File: config.mk
export PLATFORM = asap7
export DESIGN_NAME = writeback_flat
export DESIGN_NICKNAME = d
export VERILOG_FILES = /design/src/rtl/wb_pkg.sv /design/src/rtl/writeback_if.sv /design/src/rtl/writeback_load_align.sv /design/src/rtl/writeback.sv /design/src/flat_wrapper.sv
export SDC_FILE = /design/constraint.sdc
export NUM_CORES = 1
export LEC_CHECK = 0
export BUFFER_PORTS_ARGS = -buffer_cell BUFx2_ASAP7_75t_R
export CAP_MARGIN = 20
export CORE_MARGIN = 1
export CORE_UTILIZATION = 55
export CORNER = BC
export CTS_BUF_LIST = BUFx4_ASAP7_75t_R
export CTS_CLUSTER_SIZE = 25
export DETAILED_ROUTE_END_ITERATION = 10
export PLACE_DENSITY = 0.91
export SYNTH_ARGS = -nofsm -noshare
export SYNTH_HDL_FRONTEND = slang
export SYNTH_SLANG_ARGS = --single-unit
File: constraint.sdc
# times in ps, capacitances in fF
create_clock -name reloj -period 590 [get_ports reloj]
set_input_delay 29.5 -clock reloj [delete_from_list [all_inputs] [get_ports reloj]]
set_output_delay 29.5 -clock reloj [all_outputs]
set_load 0.5 [all_outputs]
File: src/rtl/wb_pkg.sv
// Shared definitions for the MIPS write-back stage: FSM encoding, load-size
// codes, default widths and the load-data timeout limit.
package wb_pkg;

  localparam int WB_DATA_W  = 32;
  localparam int WB_ADDR_W  = 5;
  localparam int WB_TIMEOUT = 16;

  localparam logic [1:0] ST_IDLE     = 2'd0;
  localparam logic [1:0] ST_WAIT_MEM = 2'd1;
  localparam logic [1:0] ST_COMMIT   = 2'd2;

  // Code 2'b11 is not listed because it decodes as a word load.
  localparam logic [1:0] LD_WORD = 2'b00;
  localparam logic [1:0] LD_HALF = 2'b01;
  localparam logic [1:0] LD_BYTE = 2'b10;

  typedef struct packed {
    logic [1:0] size;
    logic       is_unsigned;
    logic [1:0] off;
  } ld_ctrl_t;

endpackage

File: src/rtl/writeback_if.sv
// Memory-stage to write-back handshake: the retiring instruction fields plus
// the late-arriving load data word.
interface writeback_if
  import wb_pkg::*;
#(
  parameter int DATA_W = WB_DATA_W,
  parameter int ADDR_W = WB_ADDR_W
) ();

  logic              in_valid;
  logic              in_ready;
  logic [ADDR_W-1:0] in_rd;
  logic              in_wen;
  logic              in_mem_to_reg;
  logic [1:0]        in_ld_size;
  logic              in_ld_unsigned;
  logic [1:0]        in_byte_off;
  logic [DATA_W-1:0] in_alu;
  logic              mem_data_valid;
  logic [DATA_W-1:0] mem_data;

  modport master (
    output in_valid, in_rd, in_wen, in_mem_to_reg, in_ld_size,
           in_ld_unsigned, in_byte_off, in_alu, mem_data_valid, mem_data,
    input  in_ready
  );

  modport slave (
    input  in_valid, in_rd, in_wen, in_mem_to_reg, in_ld_size,
           in_ld_unsigned, in_byte_off, in_alu, mem_data_valid, mem_data,
    output in_ready
  );

endinterface

File: src/rtl/writeback_load_align.sv
// Little-endian lane select and sign/zero extension for sub-word loads.
// Purely combinational.
module load_align
  import wb_pkg::*;
#(
  parameter int DATA_W = WB_DATA_W
) (
  input  logic [DATA_W-1:0] i_data,
  input  logic [1:0]        i_size,
  input  logic [1:0]        i_off,
  input  logic              i_unsigned,
  output logic [DATA_W-1:0] o_data
);

  logic [7:0]  w_byte;
  logic [15:0] w_half;

  assign w_byte = i_data[{i_off, 3'b000} +: 8];
  assign w_half = i_off[1] ? i_data[16 +: 16] : i_data[0 +: 16];

  always_comb begin
    unique case (i_size)
      LD_HALF: o_data = {{(DATA_W-16){~i_unsigned & w_half[15]}}, w_half};
      LD_BYTE: o_data = {{(DATA_W-8){~i_unsigned & w_byte[7]}}, w_byte};
      default: o_data = i_data;
    endcase
  end

endmodule

File: src/rtl/writeback.sv
// MIPS write-back stage: retires instructions, waits for load data, drives the
// register-bank write port and the same-cycle bypass. Option: WB_TIMEOUT_EN.
module writeback
  import wb_pkg::*;
#(
  parameter int DATA_W = WB_DATA_W,
  parameter int ADDR_W = WB_ADDR_W
) (
  input  logic              reloj,
  input  logic              reset_n,
  writeback_if.slave        bus,
  output logic [ADDR_W-1:0] DIR_WRA,
  output logic [DATA_W-1:0] DI,
  output logic              REG_WR,
  output logic              fwd_valid,
  output logic [ADDR_W-1:0] fwd_dir,
  output logic [DATA_W-1:0] fwd_data,
  output logic              busy,
  output logic              wb_err
);

  logic [1:0]        r_state;
  logic [1:0]        w_next;
  logic [ADDR_W-1:0] r_dir;
  logic [DATA_W-1:0] r_di;
  logic [ADDR_W-1:0] r_pend_rd;
  ld_ctrl_t          r_ld;
  logic              w_accept;
  logic              w_silent;
  logic              w_mem_hit;
  logic              w_timeout;
  logic [DATA_W-1:0] w_aligned;

  load_align #(.DATA_W(DATA_W)) u_align (
    .i_data     (bus.mem_data),
    .i_size     (r_ld.size),
    .i_off      (r_ld.off),
    .i_unsigned (r_ld.is_unsigned),
    .o_data     (w_aligned)
  );

  assign bus.in_ready = (r_state != ST_WAIT_MEM);
  assign w_accept     = bus.in_valid & bus.in_ready;
  // Writes to r0 are dropped here, so the strobe can never address it.
  assign w_silent     = ~bus.in_wen | (bus.in_rd == '0);
  assign w_mem_hit    = (r_state == ST_WAIT_MEM) & bus.mem_data_valid;

`ifdef WB_TIMEOUT_EN
  logic [3:0] r_tmo_cnt;
  logic       r_err;

  assign w_timeout = (r_state == ST_WAIT_MEM) & ~bus.mem_data_valid &
                     (r_tmo_cnt == 4'(WB_TIMEOUT - 1));
  assign wb_err    = r_err;

  always_ff @(posedge reloj or negedge reset_n) begin
    if (!reset_n) begin
      r_tmo_cnt <= '0;
      r_err     <= 1'b0;
    end else begin
      r_tmo_cnt <= (r_state == ST_WAIT_MEM) ? r_tmo_cnt + 4'd1 : 4'd0;
      if (w_timeout) r_err <= 1'b1;
    end
  end
`else
  assign w_timeout = 1'b0;
  assign wb_err    = 1'b0;
`endif

  always_comb begin
    // NOTE: default assignment first so no path leaves w_next unassigned (no latch).
    w_next = ST_IDLE;
    if (r_state == ST_WAIT_MEM) begin
      if (bus.mem_data_valid) w_next = ST_COMMIT;
      else if (w_timeout)     w_next = ST_IDLE;
      else                    w_next = ST_WAIT_MEM;
    end else if (w_accept && !w_silent) begin
      w_next = bus.in_mem_to_reg ? ST_WAIT_MEM : ST_COMMIT;
    end
  end

  always_ff @(posedge reloj or negedge reset_n) begin
    if (!reset_n) begin
      r_state   <= ST_IDLE;
      r_dir     <= '0;
      r_di      <= '0;
      r_pend_rd <= '0;
      r_ld      <= '0;
    end else begin
      // NOTE: non-blocking assignments so every register samples pre-edge values.
      r_state <= w_next;
      // A load keeps its target aside so DIR_WRA/DI hold through WAIT_MEM.
      if (w_accept && !w_silent) begin
        if (bus.in_mem_to_reg) begin
          r_pend_rd <= bus.in_rd;
          r_ld      <= '{size: bus.in_ld_size, is_unsigned: bus.in_ld_unsigned,
                         off: bus.in_byte_off};
        end else begin
          r_dir <= bus.in_rd;
          r_di  <= bus.in_alu;
        end
      end
      if (w_mem_hit) begin
        r_dir <= r_pend_rd;
        r_di  <= w_aligned;
      end
    end
  end

  assign DIR_WRA   = r_dir;
  assign DI        = r_di;
  assign REG_WR    = (r_state != ST_COMMIT);
  assign fwd_valid = (r_state == ST_COMMIT);
  assign fwd_dir   = r_dir;
  assign fwd_data  = r_di;
  assign busy      = (r_state != ST_IDLE);

endmodule

File: src/flat_wrapper.sv
// flat-port wrapper written by rule: the top's interface ports become plain ports
module writeback_flat import wb_pkg::*;
#(
  parameter int DATA_W = WB_DATA_W,
  parameter int ADDR_W = WB_ADDR_W
)
  (reloj, reset_n, DIR_WRA, DI, REG_WR, fwd_valid, fwd_dir, fwd_data, busy, wb_err, bus_in_valid, bus_in_rd, bus_in_wen, bus_in_mem_to_reg, bus_in_ld_size, bus_in_ld_unsigned, bus_in_byte_off, bus_in_alu, bus_mem_data_valid, bus_mem_data, bus_in_ready);
  writeback_if #(.DATA_W(DATA_W), .ADDR_W(ADDR_W)) bus_i ();
  input  logic reloj;
  input  logic reset_n;
  output logic [ADDR_W-1:0] DIR_WRA;
  output logic [DATA_W-1:0] DI;
  output logic REG_WR;
  output logic fwd_valid;
  output logic [ADDR_W-1:0] fwd_dir;
  output logic [DATA_W-1:0] fwd_data;
  output logic busy;
  output logic wb_err;
  input wire logic [$bits(bus_i.in_valid)-1:0] bus_in_valid;
  input wire logic [$bits(bus_i.in_rd)-1:0] bus_in_rd;
  input wire logic [$bits(bus_i.in_wen)-1:0] bus_in_wen;
  input wire logic [$bits(bus_i.in_mem_to_reg)-1:0] bus_in_mem_to_reg;
  input wire logic [$bits(bus_i.in_ld_size)-1:0] bus_in_ld_size;
  input wire logic [$bits(bus_i.in_ld_unsigned)-1:0] bus_in_ld_unsigned;
  input wire logic [$bits(bus_i.in_byte_off)-1:0] bus_in_byte_off;
  input wire logic [$bits(bus_i.in_alu)-1:0] bus_in_alu;
  input wire logic [$bits(bus_i.mem_data_valid)-1:0] bus_mem_data_valid;
  input wire logic [$bits(bus_i.mem_data)-1:0] bus_mem_data;
  output wire logic [$bits(bus_i.in_ready)-1:0] bus_in_ready;
  assign bus_i.in_valid = bus_in_valid;
  assign bus_i.in_rd = bus_in_rd;
  assign bus_i.in_wen = bus_in_wen;
  assign bus_i.in_mem_to_reg = bus_in_mem_to_reg;
  assign bus_i.in_ld_size = bus_in_ld_size;
  assign bus_i.in_ld_unsigned = bus_in_ld_unsigned;
  assign bus_i.in_byte_off = bus_in_byte_off;
  assign bus_i.in_alu = bus_in_alu;
  assign bus_i.mem_data_valid = bus_mem_data_valid;
  assign bus_i.mem_data = bus_mem_data;
  assign bus_in_ready = bus_i.in_ready;
  writeback #(.DATA_W(DATA_W), .ADDR_W(ADDR_W)) u_core (.reloj(reloj), .reset_n(reset_n), .bus(bus_i), .DIR_WRA(DIR_WRA), .DI(DI), .REG_WR(REG_WR), .fwd_valid(fwd_valid), .fwd_dir(fwd_dir), .fwd_data(fwd_data), .busy(busy), .wb_err(wb_err));
endmodule
==> impl_results.md, run 1 <==
- Initial DRC Count: 126
- Power share of the sequential group: a little under two fifths
- Final design utilization: approximately 72%
- Die area: roughly 130 um2
- First-pass GRT wire length: 2.01 mm
- Yosys top cell area share: approximately 37%
- Int Pwr: 327 uW
- Fin crit period: 357 ps
- Total GRT Usage: roughly 12%
- Estimated wirelength of the detail-placed design: 987 um
- Sw frac: a little over a third
- Final wirelength: 1.29 mm
- Largest cells by area after synthesis: DFFASRHQNx1, AND2x2, BUFx2
- P_leak: approximately 0.033 uW
- Syn Area/Cell: between 0.1 and 0.15 um2
- GR Util M2: ~25%
- Total negative slack: 0 ps
- Area Growth Syn to Fin: 25.3%
- TritonCTS Buffers: 5
- Vias in the first global route: 4160
- Synth cell types: 28
- Synthesized flop and latch total: slightly below 50
- Drt drc: 0
- Psw: approximately 180 uW
- Post-synthesis adder-cell area fraction: 0%
- Post-synthesis compound-gate area fraction: between 20% and 30%
- Cell Rows: 34
- Initial Util: a little under three fifths
- Final antenna-violating net count: 0
- Ant diodes: 0
- Fillers: 478
- Number of nets in the layout: between 600 and 700
- Critical path arrival: roughly 400 ps
- Post-Place Cells: about 620
- Max-cap violations: 0
- Maximum vdd drop: 2350 uV
- Worst Hold Class: in -> reg
- CTS clk-pin slew, worst paths: 24 ps
- M3 routed WL: between 600 and 700 um
- Max Buffers Root-to-Sink: 2
- Clk_skew: between 3 and 4 ps
- Slew @ Worst Pin: roughly 180 ps
- Total number of vias: 4309
- IO Port Bufs: approximately 160
- Ports: around 160
- Critical Path RT: roughly 630 ps
- CTS tree: built
- Total power: around 510 uW
- Crit. End Element: flop
- Wire per inst: slightly above 2 um
- Post-CTS Setup Bufs: 0
- Core Area: approximately 87 um2
- DIE WIDTH: about 12 um
- WL M2: between 400 and 500 um
- XOR/XNOR share of the synthesized area: less than 1%
- Routability cong.: between 0.5 and 0.6
- Grt ovf: 0
- Register area share after synthesis: between 30% and 40%
- Power per cell area: between 8000 and 9000 mW/mm2
- RSZ-0062 raised after global routing: no
- M3 GRT Util: a little under a quarter
- Final Hold Viols: 0
- Commonest non-fill, non-tap cells in the layout: BUFx2, AND2x2, DFFASRHQNx1, TIEHIx1, INVx1
- H-Tree Depth: 2
- Commonest non-fill, non-tap cell in the layout: BUFx2
- Worst-Skew Late Latency: roughly 45 ps
- Post-CTS sizing: 0
- Run status: finished, final reports clean
- Final max-slew violation count: 0
- Highest clock rate: 2.80 GHz
- Clock power share: roughly 14%
- Wire length on M4: ~180 um
- Simple-Gate Fraction of Synth Area: between 20% and 30%
- Top Usage Layer GRT: M2
- Vias per cell: between 6 and 7
- M4 Use GR: a little over 4%
- Number of sinks on the clock net: roughly 50
- Largest net degree at the start of global routing: 50
- Cell taking the most area after synthesis: DFFASRHQNx1
- Startpoint types: flop
- Comb pwr share: 49.0%
- Crit path max fanout: 33
- Yosys warnings: 1
- Drt first pass iters: 4
- Largest family of logic cells by synthesized area: compound AO/OA/AOI/OAI gates
- Post-Syn Area: 50.0 um2
- CTS Root Buffer Type: BUFx4
- Fin crit share: 60.6%
- Die height: between 10 and 15 um
- Relative slew slack: between 40% and 50%
- Critical path type: reg -> reg
- Final setup vio count: 0
- Fin cells: between 600 and 700
- Cells after Synth: between 400 and 500
- Share of post-route cells with drive strength above 1: between 40% and 50%
[state kept, by name, summed over array words and instances, names as in the netlist]
name	cells
u_core.r_state	2
u_core.DI	32
u_core.r_ld	5
u_core.DIR_WRA	5
u_core.r_pend_rd	5
[cell usage after synthesis (all sizes together)]
master	instances
XNOR2	1
NAND2	14
OR4	8
AND2	52
TIEHI	1
OA21	29
OA22	16
AO221	10
OR5	1
NOR2	17
TIELO	1
AOI21	5
OR3	1
AO21	46
BUF	61
AO32	1
INV	48
DFFASRHQN	49
AO22	16
AND4	1
AND3	19
OA211	6
[worst max-delay path, stage by stage (launching register included)]
cell         delay (ps)
DFFASRHQNx1          57
INVx1                17
AND3x1               86
NOR2x2               68
INVx2                64
OA211x2              32
AOI21x1               7
[per-layer routing]
metal / part of all wire, % / up-vias
M1: - / 1603
M2: 33 / 2218
M3: 47 / 399
M5: 6.4 / 0
M4: 14 / 89
M7: 0 / -
M6: 0 / 0
[kinds of logic after synthesis]
| kind of cell | Yosys count |
|---|---|
| compound gates | 129 |
| flops | 49 |
| simple gates | 113 |
| other cells | 2 |
| xor+xnor | 1 |
| buf+inv | 109 |
[metrics by stage]
step / hold slack (ps) / area (um2) / worst slack [ps]
5_1_grt: 0.741 / 62.6 / 222
6_report: 0.923 / 62.6 / 233
2_1_floorplan: 12.6 / 52.1 / 379
4_1_cts: 1.03 / 62.6 / 240
3_5_place_dp: 39.6 / 60.9 / 244
3_3_place_gp: 40.1 / 60.9 / 256
[timing repair]
action / in CTS / in global routing
endpoints found under the hold margin: 12 / 0
endpoints found under the setup margin: 0 / 0
hold buffers: 12 / 0
[power by group through the flow]
stage	combinational, uW	sequential (uW)	clock [uW]
5_1_grt	260	188	74.8
3_3_place_gp	242	188	0
3_5_place_dp	246	189	0
6_report	248	186	71.5
4_1_cts	249	186	72.1
2_1_floorplan	189	182	0
[layout make-up]
cell class | count | area [um2] | share of cell area [%]
clock buffers | 5 | 0.510 | 0.815
clock inverters | 3 | 0.306 | 0.489
inverters | 48 | 2.11 | 3.38
multi-input cells | 243 | 24.6 | 39.3
flip-flops and latches | 49 | 18.6 | 29.7
well taps | 68 | 1.98 | 3.17
tie cells | 50 | 2.19 | 3.49
repair buffers | 169 | 12.3 | 19.7
[path summary, 6_finish.rpt]
kind                       depth (start not counted)                   to  slack, ps               from
hold reg to reg                                    1    u_core.DIR_WRA[4]         40  u_core.DIR_WRA[4]
setup reg to reg                                   6    u_core.DIR_WRA[4]        233  u_core.r_state[0]
min in group asynchronous                          1  u_core.r_pend_rd[3]          6            reset_n
max in group asynchronous                          1        u_core.DI[29]        541            reset_n
hold / removal                                     2  u_core.r_pend_rd[4]        0.9       bus_in_rd[4]
setup / recovery                                   6    u_core.DIR_WRA[4]        233  u_core.r_state[0]
No activity file was read; power rests on OpenSTA's default activity.
==> run 2, diff against run 1 <==
Settings changed: CORE_UTILIZATION 55 to 46, PLACE_DENSITY 0.91 to 0.81.
Clock period 590 ps to 315 ps, I/O delays scaled along.
==> run 2 against run 1 <==
Compared with the run above:
- the flow now finishes with violations (hold timing)
- global-route usage shrank 1.3 points
- fmax increased by 32%
- combinational power is 100% higher
- clock power increased by 80%
- register-to-register slack worse by 190 ps
- clock skew is 0.29 ps higher
- hold slack got worse by 1.6 ps
- sequential power grew 83%
- largest cell class unchanged
==> impl_results.md, run 2 (same netlist as run 1, synthesis figures left out) <==
- Run status: finished with violations
- Failing checks: hold timing
- Comb pwr share: 51.6% (+2.6 points)
- R2r worst-path depth: 7 (+1)
- Critical Path RT: 347 ps (-281 ps)
- Share of post-route cells with drive strength above 1: 54.8% (+4.9 points)
- Ant diodes: 0 (unchanged)
- Grt ovf: 0 (unchanged)
- Psw: 336 uW (+88%)
- CTS clk-pin slew, worst paths: 23 ps (about the same)
- Initial Util: 47.0% (-11 points)
- Worst-Skew Late Latency: 45 ps (about the same)
- Final wirelength: 1.33 mm (+3.6%)
- WL M2: 415 um (-0.95%)
- Number of sinks on the clock net: 49 (unchanged)
- IO Port Bufs: 157 (unchanged)
- M3 routed WL: 644 um (+7.2%)
- Wire length on M4: 192 um (+4.3%)
- Critical path, cell by cell: BUFx3 > INVx1 > AND3x1 > AO22x1 > AO221x1 > OA22x2 > BUFx2
- Cell Rows: 38 (+12%)
- Worst Hold Class: in -> async
- Total number of vias: 4505 (+4.5%)
- Area Growth Syn to Fin: 34.7%
- Power per cell area: 14400 mW/mm2 (+78%)
- Wire per inst: 1.89 um (-6.6%)
- Largest stage delay on the critical path: 52 ps (-35 ps)
- Highest clock rate: 3.70 GHz (+32%)
- Fin Hold WS: -0.647 ps (-1.57 ps)
- RSZ-0062 raised after global routing: no
- Estimated wirelength of the detail-placed design: 989 um (+0.21%)
- Drt drc: 0 (unchanged)
- Clock power share: 13.3% (-0.8 points)
- Routability cong.: 0.591 (+9.0%)
- Multi-input gate area: 24.6 um2 (unchanged)
- Max-cap violations: 0 (unchanged)
- Clk_skew: 3.94 ps (+0.294 ps)
- Core Area: 106 um2 (+23%)
- Commonest non-fill, non-tap cell in the layout: BUFx2
- Relative slew slack: 48.6% (+5.7 points)
- Final antenna-violating net count: 0 (unchanged)
- Die height: 12.4 um (+7.7%)
- Fin crit share: 85.9% (+25 points)
- Post-CTS Setup Bufs: 0 (unchanged)
- Number of nets in the layout: 707 (+9.4%)
- Largest register FFs: 32 (unchanged)
- Fillers: 598 (+25%)
- Initial DRC Count: 104 (-17%)
- Fin crit period: 271 ps (-86.9 ps)
- Vias in the first global route: 4391 (+5.6%)
- Max Buffers Root-to-Sink: 2 (unchanged)
- Drt first pass iters: 4 (unchanged)
- DIE WIDTH: 12.4 um (+7.7%)
- Power share of the sequential group: 35.1% (-1.7 points)
- CTS tree: built
- Ports: 159 (unchanged)
- Slew @ Worst Pin: 164 ps (-18.1 ps)
- Total GRT Usage: 10.2% (-1.3 points)
- P_leak: 0.0353 uW (+8.6%)
- Reg area: 18.6 um2 (unchanged)
- Vias per cell: 6.40 (-5.7%)
- Final max-slew violation count: 0 (unchanged)
- Startpoint types: flop
- Cell area after layout: 67.3 um2 (+7.5%)
- Die area: 154 um2 (+16%)
- First-pass GRT wire length: 2.05 mm (+1.7%)
- H-Tree Depth: 2 (unchanged)
- Commonest non-fill, non-tap cells in the layout: BUFx2, AND2x2, DFFASRHQNx1, TIEHIx1, INVx1
- Placed inst area: 61.6 um2 (+1.1%)
- Slowest cell on the critical path: AO221x1
- Final Hold Viols: 2 (+2)
- TritonCTS Buffers: 5 (unchanged)
- Critical path arrival: 303 ps (-93 ps)
- Crit path max fanout: 16 (-52%)
- Top sig layer: M5
- Int Pwr: 631 uW (+93%)
- Total negative slack: 0 ps (unchanged)
- Sw frac: 34.8% (-0.56 points)
- Final setup vio count: 0 (unchanged)
- Maximum vdd drop: 5030 uV (+110%)
- CTS Root Buffer Type: BUFx4
- Largest net degree at the start of global routing: 50 (unchanged)
- Critical path type: reg -> reg
- Crit. End Element: flop
- Final design utilization: 63.3% (-8.9 points)
==> run 2: changes by cell type in the layout (fill, tap and decap cells not counted) <==
cell   before  now
BUFx2     169  225
INVx5       3    2
BUFx3       0    5
INVx2       1    2
==> run 2: per-stage QoR <==
stage	instances	setup WS [ps]	total power [uW]	hold WS, ps
2_1_floorplan	451	104	693	-1.15
3_3_place_gp	628	64.3	811	32.1
3_5_place_dp	628	61.0	817	32.5
4_1_cts	700	45.8	969	0.0460
5_1_grt	704	33.7	1000	0.0151
6_report	704	44.4	967	-0.647
==> run 2: repair_timing <==
action | in CTS | in global routing
hold buffers | 64 | 4
resized for setup | 0 | 0
hold endpoints to repair | 44 | 4
endpoints found under the setup margin | 0 | 0
==> run 2: routing by layer <==
| layer | vias up | track usage [%] |
|---|---|---|
| M5 | 0 | 3.92 |
| M2 | 2328 | 21.9 |
| M1 | 1725 | - |
| M7 | - | 0 |
| M3 | 368 | 20.9 |
| M6 | 0 | 0 |
| M4 | 84 | 3.53 |
==> run 2: worst paths after layout <==
path	start	to	slack (ps)
max	u_core.r_ld[4]	u_core.DI[16]	44
min	reset_n	u_core.DI[20]	-0.6
min reg2reg	u_core.DIR_WRA[1]	u_core.DIR_WRA[1]	40
max reg2reg	u_core.r_ld[4]	u_core.DI[16]	44
max in group asynchronous	reset_n	u_core.r_ld[4]	280
min in group reloj	bus_mem_data[29]	u_core.DI[29]	0.6
==> run 2: worst max-delay path, delay by kind of cell (launching register included) <==
| kind | cells | cell delay (ps) |
|---|---|---|
| compound gates | 3 | 106 |
| buf+inv | 3 | 69 |
| flops | 1 | 41 |
| simple gates | 1 | 40 |
==> run 2: layout make-up <==
cell class | count | area share, %
Tie cell | 50 | 3.25
Timing Repair Buffer | 230 | 25.0
Sequential cell | 49 | 27.6
Tap cell | 76 | 3.29
Inverter | 48 | 3.14
Clock buffer | 5 | 0.758
Clock inverter | 3 | 0.390
Multi-Input combinational cell | 243 | 36.5
==> run 2: power groups by stage <==
stage / Sequential (uW) / Combinational [uW] / Clock, uW
floorplan: 340 / 353 / 0
global placement: 345 / 466 / 0
detailed placement: 346 / 470 / 0
CTS: 339 / 498 / 131
global route: 343 / 523 / 137
finish: 340 / 499 / 129
==> run 3, diff against run 2 <==
Settings changed: CORE_UTILIZATION 46 to 51, PLACE_DENSITY 0.81 to 0.85.
Clock period 315 ps to 290 ps, I/O delays scaled along.
==> run 3 against run 2 <==
Compared with the run above:
- core utilization is 7.5 points higher
- die area down 8.3%
- routed wire length up 0.30%
- combinational power up 12%
- critical endpoint is now u_core.DIR_WRA[1]
- critical path type unchanged
- clock skew decreased by 1.5 ps
- power grew 9.8%
- the run now ends clean
- hold slack improved by 3.7 ps
- non-clock buffer count rose by 6
- register-to-register slack worse by 28 ps
==> impl_results.md, run 3 (same netlist as run 1, synthesis figures left out) <==
- Run status: finished, final reports clean
- Number of nets in the layout: 713 (+0.85%)
- Largest stage delay on the critical path: 55 ps (+3 ps)
- Crit path max fanout: 22 (+6)
- Clk_skew: 2.43 ps (-1.51 ps)
- Post-CTS sizing: 0 (unchanged)
- Sw frac: 34.6% (-0.20 points)
- Largest register FFs: 32 (unchanged)
- Startpoint types: flop
- Ant diodes: 0 (unchanged)
- Cell Rows: 36 (-5.3%)
- Slowest cell on the critical path: DFFASRHQNx1
- Critical path arrival: 305 ps (+2 ps)
- IO Port Bufs: 157 (unchanged)
- TritonCTS Buffers: 5 (unchanged)
- Vias per cell: 6.47 (+1.1%)
- Commonest non-fill, non-tap cells in the layout: BUFx2, AND2x2, DFFASRHQNx1, TIEHIx1, INVx1
- Total negative slack: 0 ps (unchanged)
- Initial Util: 52.3% (+5.3 points)
- Commonest non-fill, non-tap cell in the layout: BUFx2
- Comb pwr share: 52.5% (+0.9 points)
- Total number of vias: 4568 (+1.4%)
- P_leak: 0.0355 uW (+0.54%)
- Max-cap violations: 0 (unchanged)
- CTS tree: built
- Total GRT Usage: 11.4% (+1.1 points)
- CTS clk-pin slew, worst paths: 21 ps (-2 ps)
- Routability cong.: 0.564 (-4.6%)
- Setup slack on the worst flop-to-flop path: 16 ps (-28 ps)
- Critical path, cell by cell: INVx1 > OA211x2 > AND2x4 > NOR2x2 > INVx2 > OA211x2 > AOI21x1
- Ports: 159 (unchanged)
- Worst Hold Class: in -> reg
- Worst-Skew Late Latency: 43 ps (-2 ps)
- Critical Path RT: 321 ps (-26 ps)
- Final antenna-violating net count: 0 (unchanged)
- Fin crit share: 94.4% (+8.5 points)
- Grt ovf: 0 (unchanged)
- Estimated wirelength of the detail-placed design: 981 um (-0.75%)
- Highest clock rate: 3.65 GHz (-1.2%)
- Crit. End Element: flop
- H-Tree Depth: 2 (unchanged)
- Wire per inst: 1.90 um (about the same)
- CTS Hold Bufs: 72 (+13%)
- Drt drc: 0 (unchanged)
- Share of post-route cells with drive strength above 1: 55.2% (+0.43 points)
- Int Pwr: 695 uW (+10%)
- Critical path type: reg -> reg
- Final Hold Viols: 0 (-2)
- Vias in the first global route: 4479 (+2.0%)
- Max Buffers Root-to-Sink: 2 (unchanged)
- Initial DRC Count: 146 (+40%)
- Final setup vio count: 0 (unchanged)
- Final max-slew violation count: 0 (unchanged)
- RSZ-0062 raised after global routing: no
- Clock power share: 12.7% (-0.6 points)
- Power per cell area: 15700 mW/mm2 (+9.3%)
- DIE WIDTH: 11.9 um (-4.2%)
- Psw: 367 uW (+9.1%)
- Maximum vdd drop: 4850 uV (-3.5%)
- Power share of the sequential group: 34.7% (-0.4 points)
- Post-CTS Setup Bufs: 0 (unchanged)
- CTS Root Buffer Type: BUFx4
- Die area: 142 um2 (-8.3%)
- Core Area: 95.5 um2 (-10%)
- Area Growth Syn to Fin: 35.3%
- Slew @ Worst Pin: 167 ps (+2.17 ps)
- Final wirelength: 1.34 mm (+0.30%)
- Die height: 11.9 um (-4.2%)
- Final design utilization: 70.8% (+7.5 points)
- Relative slew slack: 47.9% (-0.68 points)
- Number of sinks on the clock net: 49 (unchanged)
- Crit path top cell by count: OA211x2
- Drt first pass iters: 5 (+1)
- First-pass GRT wire length: 2.07 mm (+1.3%)
- Fin crit period: 274 ps (+3.31 ps)
- Largest net degree at the start of global routing: 50 (unchanged)
==> run 3: layer usage <==
| metal | part of all wire, % | wire (um) | GRT usage [%] | up-vias |
|---|---|---|---|---|
| M2 | 30 | 400 | 22.7 | 2319 |
| M5 | 7.9 | 106 | 5.00 | 0 |
| M7 | 0 | 0 | 0 | - |
| M4 | 14 | 194 | 4.22 | 99 |
| M1 | - | - | - | 1737 |
| M6 | 0 | 0 | 0 | 0 |
| M3 | 48 | 636 | 23.8 | 413 |
==> run 3: cell type report <==
class / count / area [um2]
Multi-Input combinational cell: 243 / 24.6
Timing Repair Buffer: 236 / 17.3
Sequential cell: 49 / 18.6
Tie cell: 50 / 2.19
Clock buffer: 5 / 0.510
Inverter: 48 / 2.11
Clock inverter: 3 / 0.219
Fill cell: 488 / 27.9
Tap cell: 72 / 2.10
==> run 3: final timing paths <==
check / to / depth (start not counted) / startpoint
min in group asynchronous: u_core.r_ld[4] / 1 / reset_n
hold / removal: u_core.r_ld[1] / 4 / bus_in_byte_off[1]
hold reg to reg: u_core.DIR_WRA[2] / 1 / u_core.DIR_WRA[2]
setup / recovery: u_core.DIR_WRA[1] / 7 / u_core.r_state[1]
setup reg to reg: u_core.DIR_WRA[1] / 7 / u_core.r_state[1]
max in group asynchronous: u_core.r_state[1] / 1 / reset_n
==> run 3: through the flow <==
step	instance area, um2	instances	hold WS [ps]	total power (uW)	worst slack (ps)
floorplan	52.1	451	-2.40	753	79.4
global placement	61.5	625	31.1	881	27.6
detailed placement	61.5	625	31.2	888	19.2
CTS	67.5	705	0.436	1060	15.9
global route	67.6	706	2.93	1100	8.88
finish	67.6	706	3.01	1060	16.1
==> run 3: power by group through the flow <==
stage               clock [uW]  combinational, uW  sequential (uW)
CTS                        135                557              368
detailed placement           0                513              376
global route               142                585              372
global placement             0                506              375
floorplan                    0                384              370
finish                     135                558              369
==> run 3: worst max-delay path: cells and delay by family (launching register included) <==
kind | cells | cell delay (ps)
AO/OA/AOI/OAI | 3 | 92
AND/OR/NAND/NOR | 2 | 47
buffers and inverters | 2 | 62
flip-flops | 1 | 55
